## src/rtl/control_botones_pkg.sv

```systemverilog
// Shared constants and state encoding for the button run-control stage.
package control_botones_pkg;

    localparam int unsigned CLK_FREQ    = 100_000_000;
    localparam int unsigned TICK_HZ     = 4;
    localparam int unsigned DEBOUNCE_MS = 10;

    // 10 ms debounce window and 4 Hz count tick at the board clock.
    localparam int unsigned DEF_DEBOUNCE_CYCLES = (CLK_FREQ / 1000) * DEBOUNCE_MS;
    localparam int unsigned DEF_TICK_DIV        = CLK_FREQ / TICK_HZ;
    localparam int unsigned DEF_CNT_W           = 32;

    localparam logic ST_STOPPED = 1'b0;
    localparam logic ST_RUNNING = 1'b1;

    typedef enum logic {
        STOPPED = ST_STOPPED,
        RUNNING = ST_RUNNING
    } state_t;

endpackage

```

## src/rtl/control_botones_antirrebote.sv

```systemverilog
// One push-button: 2-flop synchronizer, debounce filter, registered press pulse.
module antirrebote
    import control_botones_pkg::*;
#(
    parameter int unsigned DEBOUNCE_CYCLES = DEF_DEBOUNCE_CYCLES,
    parameter int unsigned CNT_W           = DEF_CNT_W
) (
    input  logic clk,
    input  logic rst_n,
    input  logic i_btn,
    output logic o_press
);

    logic             r_sync1;
    logic             r_sync2;
    logic             r_stable;
    logic             r_stable_d;
    logic [CNT_W-1:0] r_cnt;
    logic             r_press;

    // Bring the raw level into the clock domain.
    always_ff @(posedge clk or negedge rst_n) begin
        if (!rst_n) begin
            r_sync1 <= 1'b0;
            r_sync2 <= 1'b0;
        end else begin
            r_sync1 <= i_btn;
            r_sync2 <= r_sync1;
        end
    end

    // Accept a new level only after it has persisted for the full window.
    always_ff @(posedge clk or negedge rst_n) begin
        if (!rst_n) begin
            r_stable <= 1'b0;
            r_cnt    <= '0;
        end else if (r_sync2 != r_stable) begin
            if (r_cnt == CNT_W'(DEBOUNCE_CYCLES - 1)) begin
                r_stable <= r_sync2;
                r_cnt    <= '0;
            end else begin
                r_cnt <= r_cnt + CNT_W'(1);
            end
        end else begin
            r_cnt <= '0;
        end
    end

    // Single-cycle pulse on the debounced rising edge; release is silent.
    always_ff @(posedge clk or negedge rst_n) begin
        if (!rst_n) begin
            r_stable_d <= 1'b0;
            r_press    <= 1'b0;
        end else begin
            r_stable_d <= r_stable;
            r_press    <= r_stable & ~r_stable_d;
        end
    end

    assign o_press = r_press;

endmodule

```

## src/rtl/control_botones.sv

```systemverilog
// Run/stop, clear and direction control feeding the BCD counter.
module control_botones
    import control_botones_pkg::*;
#(
    parameter int unsigned DEBOUNCE_CYCLES = DEF_DEBOUNCE_CYCLES,
    parameter int unsigned TICK_DIV        = DEF_TICK_DIV,
    parameter int unsigned CNT_W           = DEF_CNT_W
) (
    input  logic clk,
    input  logic rst_n,
    input  logic ena,
    input  logic btn_run,
    input  logic btn_clr,
    input  logic btn_dir,
    output logic tick_o,
    output logic clr_o,
    output logic dir_o,
    output logic running_o
);

    logic             w_press_run;
    logic             w_press_clr;
    logic             w_press_dir;
    logic             w_run_go;
    logic             w_clr_go;

    state_t           r_state;
    state_t           w_state_nxt;
    logic [CNT_W-1:0] r_presc;
    logic [CNT_W-1:0] w_presc_nxt;
    logic             r_tick;
    logic             w_tick_nxt;
    logic             r_clr;
    logic             w_clr_nxt;
    logic             r_dir;
    logic             w_dir_nxt;
    logic             r_running;

    antirrebote #(.DEBOUNCE_CYCLES(DEBOUNCE_CYCLES), .CNT_W(CNT_W)) u_db_run (
        .clk     (clk),
        .rst_n   (rst_n),
        .i_btn   (btn_run),
        .o_press (w_press_run)
    );

    antirrebote #(.DEBOUNCE_CYCLES(DEBOUNCE_CYCLES), .CNT_W(CNT_W)) u_db_clr (
        .clk     (clk),
        .rst_n   (rst_n),
        .i_btn   (btn_clr),
        .o_press (w_press_clr)
    );

    antirrebote #(.DEBOUNCE_CYCLES(DEBOUNCE_CYCLES), .CNT_W(CNT_W)) u_db_dir (
        .clk     (clk),
        .rst_n   (rst_n),
        .i_btn   (btn_dir),
        .o_press (w_press_dir)
    );

    // Run and clear presses are dropped while the block is disabled.
    assign w_run_go = w_press_run & ena;
    assign w_clr_go = w_press_clr & ena;

    // Next state, prescaler and output strobes; clear beats run beats tick.
    always_comb begin
        w_state_nxt = r_state;
        w_presc_nxt = r_presc;
        w_tick_nxt  = 1'b0;
        w_clr_nxt   = 1'b0;
        w_dir_nxt   = r_dir ^ w_press_dir;

        if (w_clr_go) begin
            w_clr_nxt   = 1'b1;
            w_presc_nxt = '0;
            w_state_nxt = STOPPED;
        end else if (w_run_go) begin
            if (r_state == STOPPED) begin
                w_state_nxt = RUNNING;
                w_presc_nxt = '0;
            end else begin
                // Pause: prescaler keeps its count.
                w_state_nxt = STOPPED;
            end
        end else if (ena && (r_state == RUNNING)) begin
            if (r_presc == CNT_W'(TICK_DIV - 1)) begin
                w_presc_nxt = '0;
                w_tick_nxt  = 1'b1;
            end else begin
                w_presc_nxt = r_presc + CNT_W'(1);
            end
        end
    end

    // State, prescaler and registered outputs.
    always_ff @(posedge clk or negedge rst_n) begin
        if (!rst_n) begin
            r_state   <= STOPPED;
            r_presc   <= '0;
            r_tick    <= 1'b0;
            r_clr     <= 1'b0;
            r_dir     <= 1'b0;
            r_running <= 1'b0;
        end else begin
            r_state   <= w_state_nxt;
            r_presc   <= w_presc_nxt;
            r_tick    <= w_tick_nxt;
            r_clr     <= w_clr_nxt;
            r_dir     <= w_dir_nxt;
            r_running <= (w_state_nxt == RUNNING);
        end
    end

    assign tick_o    = r_tick;
    assign clr_o     = r_clr;
    assign dir_o     = r_dir;
    assign running_o = r_running;

endmodule

```

## config.mk

```make
export PLATFORM = ihp-sg13g2
export DESIGN_NAME = control_botones
export DESIGN_NICKNAME = d
export VERILOG_FILES = /design/src/rtl/control_botones_pkg.sv /design/src/rtl/control_botones_antirrebote.sv /design/src/rtl/control_botones.sv
export SDC_FILE = /design/constraint.sdc
export NUM_CORES = 1
export LEC_CHECK = 0
export BUFFER_PORTS_ARGS = -buffer_cell sg13g2_buf_2
export CELL_PAD_IN_SITES_DETAIL_PLACEMENT = 1
export CELL_PAD_IN_SITES_GLOBAL_PLACEMENT = 1
export CORE_UTILIZATION = 36
export DETAILED_ROUTE_END_ITERATION = 7
export GPL_TIMING_DRIVEN = 0
export PLACE_DENSITY_LB_ADDON = 0.1
export SYNTH_ARGS = -nofsm -noshare
export SYNTH_HDL_FRONTEND = slang
export SYNTH_SLANG_ARGS = --single-unit
```

## constraint.sdc

```tcl
create_clock -name clk -period 1.89 [get_ports clk]
set_input_delay 0.378 -clock clk [delete_from_list [all_inputs] [get_ports clk]]
set_output_delay 0.378 -clock clk [all_outputs]
set_load 0.02 [all_outputs]
```

After elaboration in Yosys (flattened, before gate mapping) --
Cells that the tools add are included.
Cells by class: add/sub/neg operators 4, equality and inequality tests 8, mux-type cells 19, bitwise logic cells 9, reduce and logical (&&, ||, !) cells 7
Operators by type and width (number):
- 32-bit two-way mux | 11
- 32-bit by 1-bit adder with 32-bit output (second input constant) | 4
- 32-bit by 20-bit == test with 1-bit output (second input constant) | 3
- 32-bit by 25-bit == test with 1-bit output (second input constant) | 1
- 1-bit two-way mux | 8
- 2-bit AND reduction | 4
- 1-bit AND | 5
- 1-bit != test | 3
- 3-bit != test (second input constant) | 1
- 1-bit NOT | 3
- 3-bit nonzero test | 1
- 2-bit nonzero test | 1
- 1-bit logical AND | 1
- 1-bit XOR | 1
Storage, ports and cells: register bits after elaboration 147, input bits 6, logic and storage cells 70

Longest topological paths before layout --
depth after elaboration 5, gate-level depth with buffers 8

Hierarchy --
Synthesis repeated with hierarchy kept, for this count alone.
Second synthesis, totals: cell total of the unflattened synthesis 773, area total of the unflattened synthesis 13626.1 sq um
Modules (own cells, without submodules):
- antirrebote | times used 3, cells an instance 175, area an instance 3293.1 sq um
- control_botones | times used 1, cells an instance 248, area an instance 3746.7 sq um

Worst setup path before layout --
Ideal clock, no wire load.
path type reg-to-reg, start register r_presc[4], end register r_presc[26], data arrival time 1.304 ns, path slack 0.464 ns, cell stages (with the launch flop) 8, period minus slack after synthesis 1.426 ns, path through dfrbpq_1 buf_16 nand4_1 nor4_2 buf_8 nand4_1 nor3_1 mux2_1
Between the ends: cells in the longest elaborated chain, start to end 5, elaborated cells between the ends (all ways) 6
RTL lines:
- from (decl) | RTL line control_botones.sv:29 | logic [CNT_W-1:0] r_presc;
- from (signal assigned) | RTL line control_botones.sv:105 | r_presc <= w_presc_nxt;
- 32-bit by 1-bit adder with 32-bit output / 32-bit by 25-bit == test with 1-bit output (equally long branches) | RTL line control_botones.sv:89, control_botones.sv:85
- 32-bit two-way mux (*) | RTL line control_botones.sv:85 | if (r_presc == CNT_W'(TICK_DIV - 1)) begin
- 32-bit two-way mux (*) | RTL line control_botones.sv:84 | end else if (ena && (r_state == RUNNING)) begin
- 32-bit two-way mux (*) | RTL line control_botones.sv:76 | end else if (w_run_go) begin
- 32-bit two-way mux (*) | RTL line control_botones.sv:72 | if (w_clr_go) begin
Every way passes the cells marked *; elsewhere a longest branch is shown, timed or not. The select of a mux whose other input is x is not followed. A chain may end at the register's enable or synchronous reset.

Worst setup path in the final report --
Ends and elaborated chain as after synthesis.

==> key figures <==
Clock tree
  • Clk slew on worst S/H paths: approximately 30 ps
  • Number of CTS-inserted buffers: 49
  • Skew-Pair Late Insertion Delay: 380 ps
  • CTS H-Tree Depth: 5
  • CTS tree: done
  • CTS root buffer: buf_8
  • # clock sinks: approximately 150
  • Longest Clk Path Bufs: 3

Floorplan
  • Core area: approximately 38,000 um^2
  • Well tap count: 0
  • Rows: a little over 50
  • Die height: between 200 and 250 um
  • I/O Pins: 10
  • Starting density of the core: 0.369
  • Chip width: 232 um
  • Die area: between 50,000 and 60,000 um^2

Place
  • Hpwl dp: just under 20,000 um
  • Port Buffers: 9
  • Final Wtd Congestion: roughly 0.44
  • Pre-CTS setup slack: -58.6 ps

Yosys
  • Register area share after synthesis: 0.514
  • Synth cell types: 32
  • Mapped Cells: between 800 and 900
  • Post-synth top flop: dfrbpq_1
  • Post-Syn Nets: approximately 830
  • Synthesized area: ~14,000 um^2
  • Mean Syn Cell Area: roughly 17 um^2
  • Yosys warns: 1
  • FF+latch count, synth: roughly 150

Critical path
  • Reg2reg start: r_presc[4]$_DFFE_PN0P_
  • Worst EP arrival: around 2000 ps
  • Cell chain of the critical path: buf_16 -> nand4_1 -> nor4_2 -> buf_8 -> buf_1 -> nand4_1 -> buf_4 -> nor3_1 -> mux2_1
  • Crit path capture type: register
  • Critical path peak fanout: 8
  • Worst R2R Path Depth: 9
  • FF-to-FF setup slack: roughly 97 ps
  • Slowest stage cell on the critical path: nand4_1
  • Cell mode on critical path: nand4_1
  • Max stage delay on crit path: about 230 ps
  • Critical Path Source: r_presc[4]$_DFFE_PN0P_
  • Worst Setup Path Type: reg2reg
  • Worst setup SP type: register
  • Reg-to-Reg End: r_presc[26]$_DFFE_PN0P_
  • CP required: 2150 ps

Final layout
  • Share of cells above drive strength 1: 0.0829
  • Leading cell type in the layout, fill and taps excluded: dfrbpq_1
  • Nets: about 950
  • Commonest non-fill, non-tap cells in the layout: dfrbpq_1 (147), nor2_1 (107), buf_1 (100), nand4_1 (63), nand3_1 (63)
  • N_diodes: 0
  • Synth-to-Final Area Change: 14.7%

STA
  • Slew margin rel.: 0.852
  • Clock skew: ~13 ps
  • F_max: between 500 and 600 MHz
  • Pins over their fanout limit: 1
  • Final min period: ~1800 ps
  • Setup WS post-layout: between 90 and 100 ps
  • Post-route clock period utilization: 0.949
  • Worst Tran Pin Value: roughly 370 ps
  • WHS: approximately 89 ps
  • RSZ-0062 raised after global routing: false
  • Final hold violation count: 0
  • Setup violators final: 0
  • Final slew viol count: 0

Routing
  • WL Metal2: about 15,000 um
  • Initial DRC Count: slightly below 300
  • Vias: 6,194
  • Remaining antenna violation count: 0
  • Avg WL per Cell: between 20 and 30 um
  • # DRC: 0
  • DR WL Metal3: roughly 11,000 um
  • Via/cell ratio: 6.50
  • Metal4 wire len: ~170 um
  • DR pass1 iterations: 4
  • Final wirelength: 27,000 um

Hold path
  • Hold Startpoint: btn_dir
  • Hold Path Sink: u_db_dir.r_sync1$_DFF_PN0_
  • Hold Crit Class: in2reg
  • Hold depth: 1

Pwr
  • Peak supply drop: between 3000 and 4000 uV
  • PD cells: just over 500 nW/um^2
  • Lkg Pwr: between 1000 and 1500 nW

GRT
  • Vias in the first global route: 6,668
  • Gr usage total: 0.0676
  • Antenna violations before repair: 0
  • First-pass GRT wire length: ~44,000 um
  • Remaining global-route overflow: 0
  • Largest net degree at the start of global routing: 17

Outcome
  • Status: finished, violations left
  • Failing checks: max-fanout violations

Flow run
  • Max_cap viols: 0
==> final cells by class <==
class,instances,area (um^2)
plain buffers,62,602
multi-input cells,595,6080
fillers,2553,21900
flip-flops and latches,147,7200
repair buffers,63,481
clock buffers,49,1500
inverters,24,131
clock inverters,13,70.8
==> stage by stage <==
| step | utilization | total power [mW] | instance area (um^2) | setup TNS [ps] | std cells |
|---|---|---|---|---|---|
| finish | 0.424 | 8.26 | 16100 | 0 | 953 |
| global placement | 0.372 | 4.61 | 14100 | -87430 | 837 |
| detailed placement | 0.382 | 4.63 | 14500 | -120 | 890 |
| CTS | 0.424 | 8.31 | 16100 | 0 | 953 |
| global route | 0.424 | 8.50 | 16100 | 0 | 953 |
| floorplan | - | 4.51 | 14000 | 0 | 828 |
==> layer usage <==
layer   up-vias  track usage  share of wire
Metal3       46        0.103           0.43
Metal4        2            0         0.0064
Metal1     3245            -              -
Metal2     2901        0.175           0.57
Metal5        -            0        0.00019
==> synthesized netlist by cell type, types with 17 or more instances <==
cell type,number,area share
buf_1,47,0.024
dfrbpq_1,147,0.51
o21ai_1,42,0.027
inv_1,24,0.0093
nor2_1,108,0.056
nand4_1,63,0.049
and4_1,18,0.019
xnor2_1,31,0.032
nor4_1,25,0.019
a21oi_1,28,0.018
nand2_1,55,0.028
xor2_1,45,0.047
nand3_1,63,0.041
or3_1,25,0.023
nor3_1,17,0.011
==> worst max-delay path by stage <==
stage               cells after the start                            to  slack (ps)
finish                                  9       r_presc[26]$_DFFE_PN0P_         100
global route                           10  u_db_clr.r_cnt[24]$_DFF_PN0_           5
CTS                                     9       r_presc[26]$_DFFE_PN0P_          70
detailed placement                      8       r_presc[26]$_DFFE_PN0P_         -60
global placement                        1        r_presc[4]$_DFFE_PN0P_        -660
floorplan                               7       r_presc[26]$_DFFE_PN0P_         460
==> registers in the layout, indices dropped and copies added (netlist names), 32 cells and up <==
register and cells:
u_db_dir.r_cnt 32, u_db_run.r_cnt 32, u_db_clr.r_cnt 32, r_presc 32
==> cells by family after synthesis <==
group	after synthesis	share of synthesized area
buf+inv	86	0.0523
flops	147	0.514
compound gates	76	0.0505
xor+xnor	76	0.0787
simple gates	433	0.292
mux	10	0.0129
==> power breakdown <==
part	switching, mW	internal (mW)
sequential	0.0430	4.28
combinational	0.157	0.116
clock	1.13	2.53
==> timing repair <==
item	in CTS	in global routing
gates resized for setup	0	1
pin swaps	1	0
setup buffers	1	0
hold buffers	0	0
endpoints found under the setup margin	3	10
==> critical path, delay by kind of cell (launching register included) <==
family | cells | cell delay (ps)
and+or+nand+nor | 4 | 750
DFF | 1 | 210
muxes | 1 | 200
buffers and inverters | 4 | 510
Power figures use the tool's default switching activity.
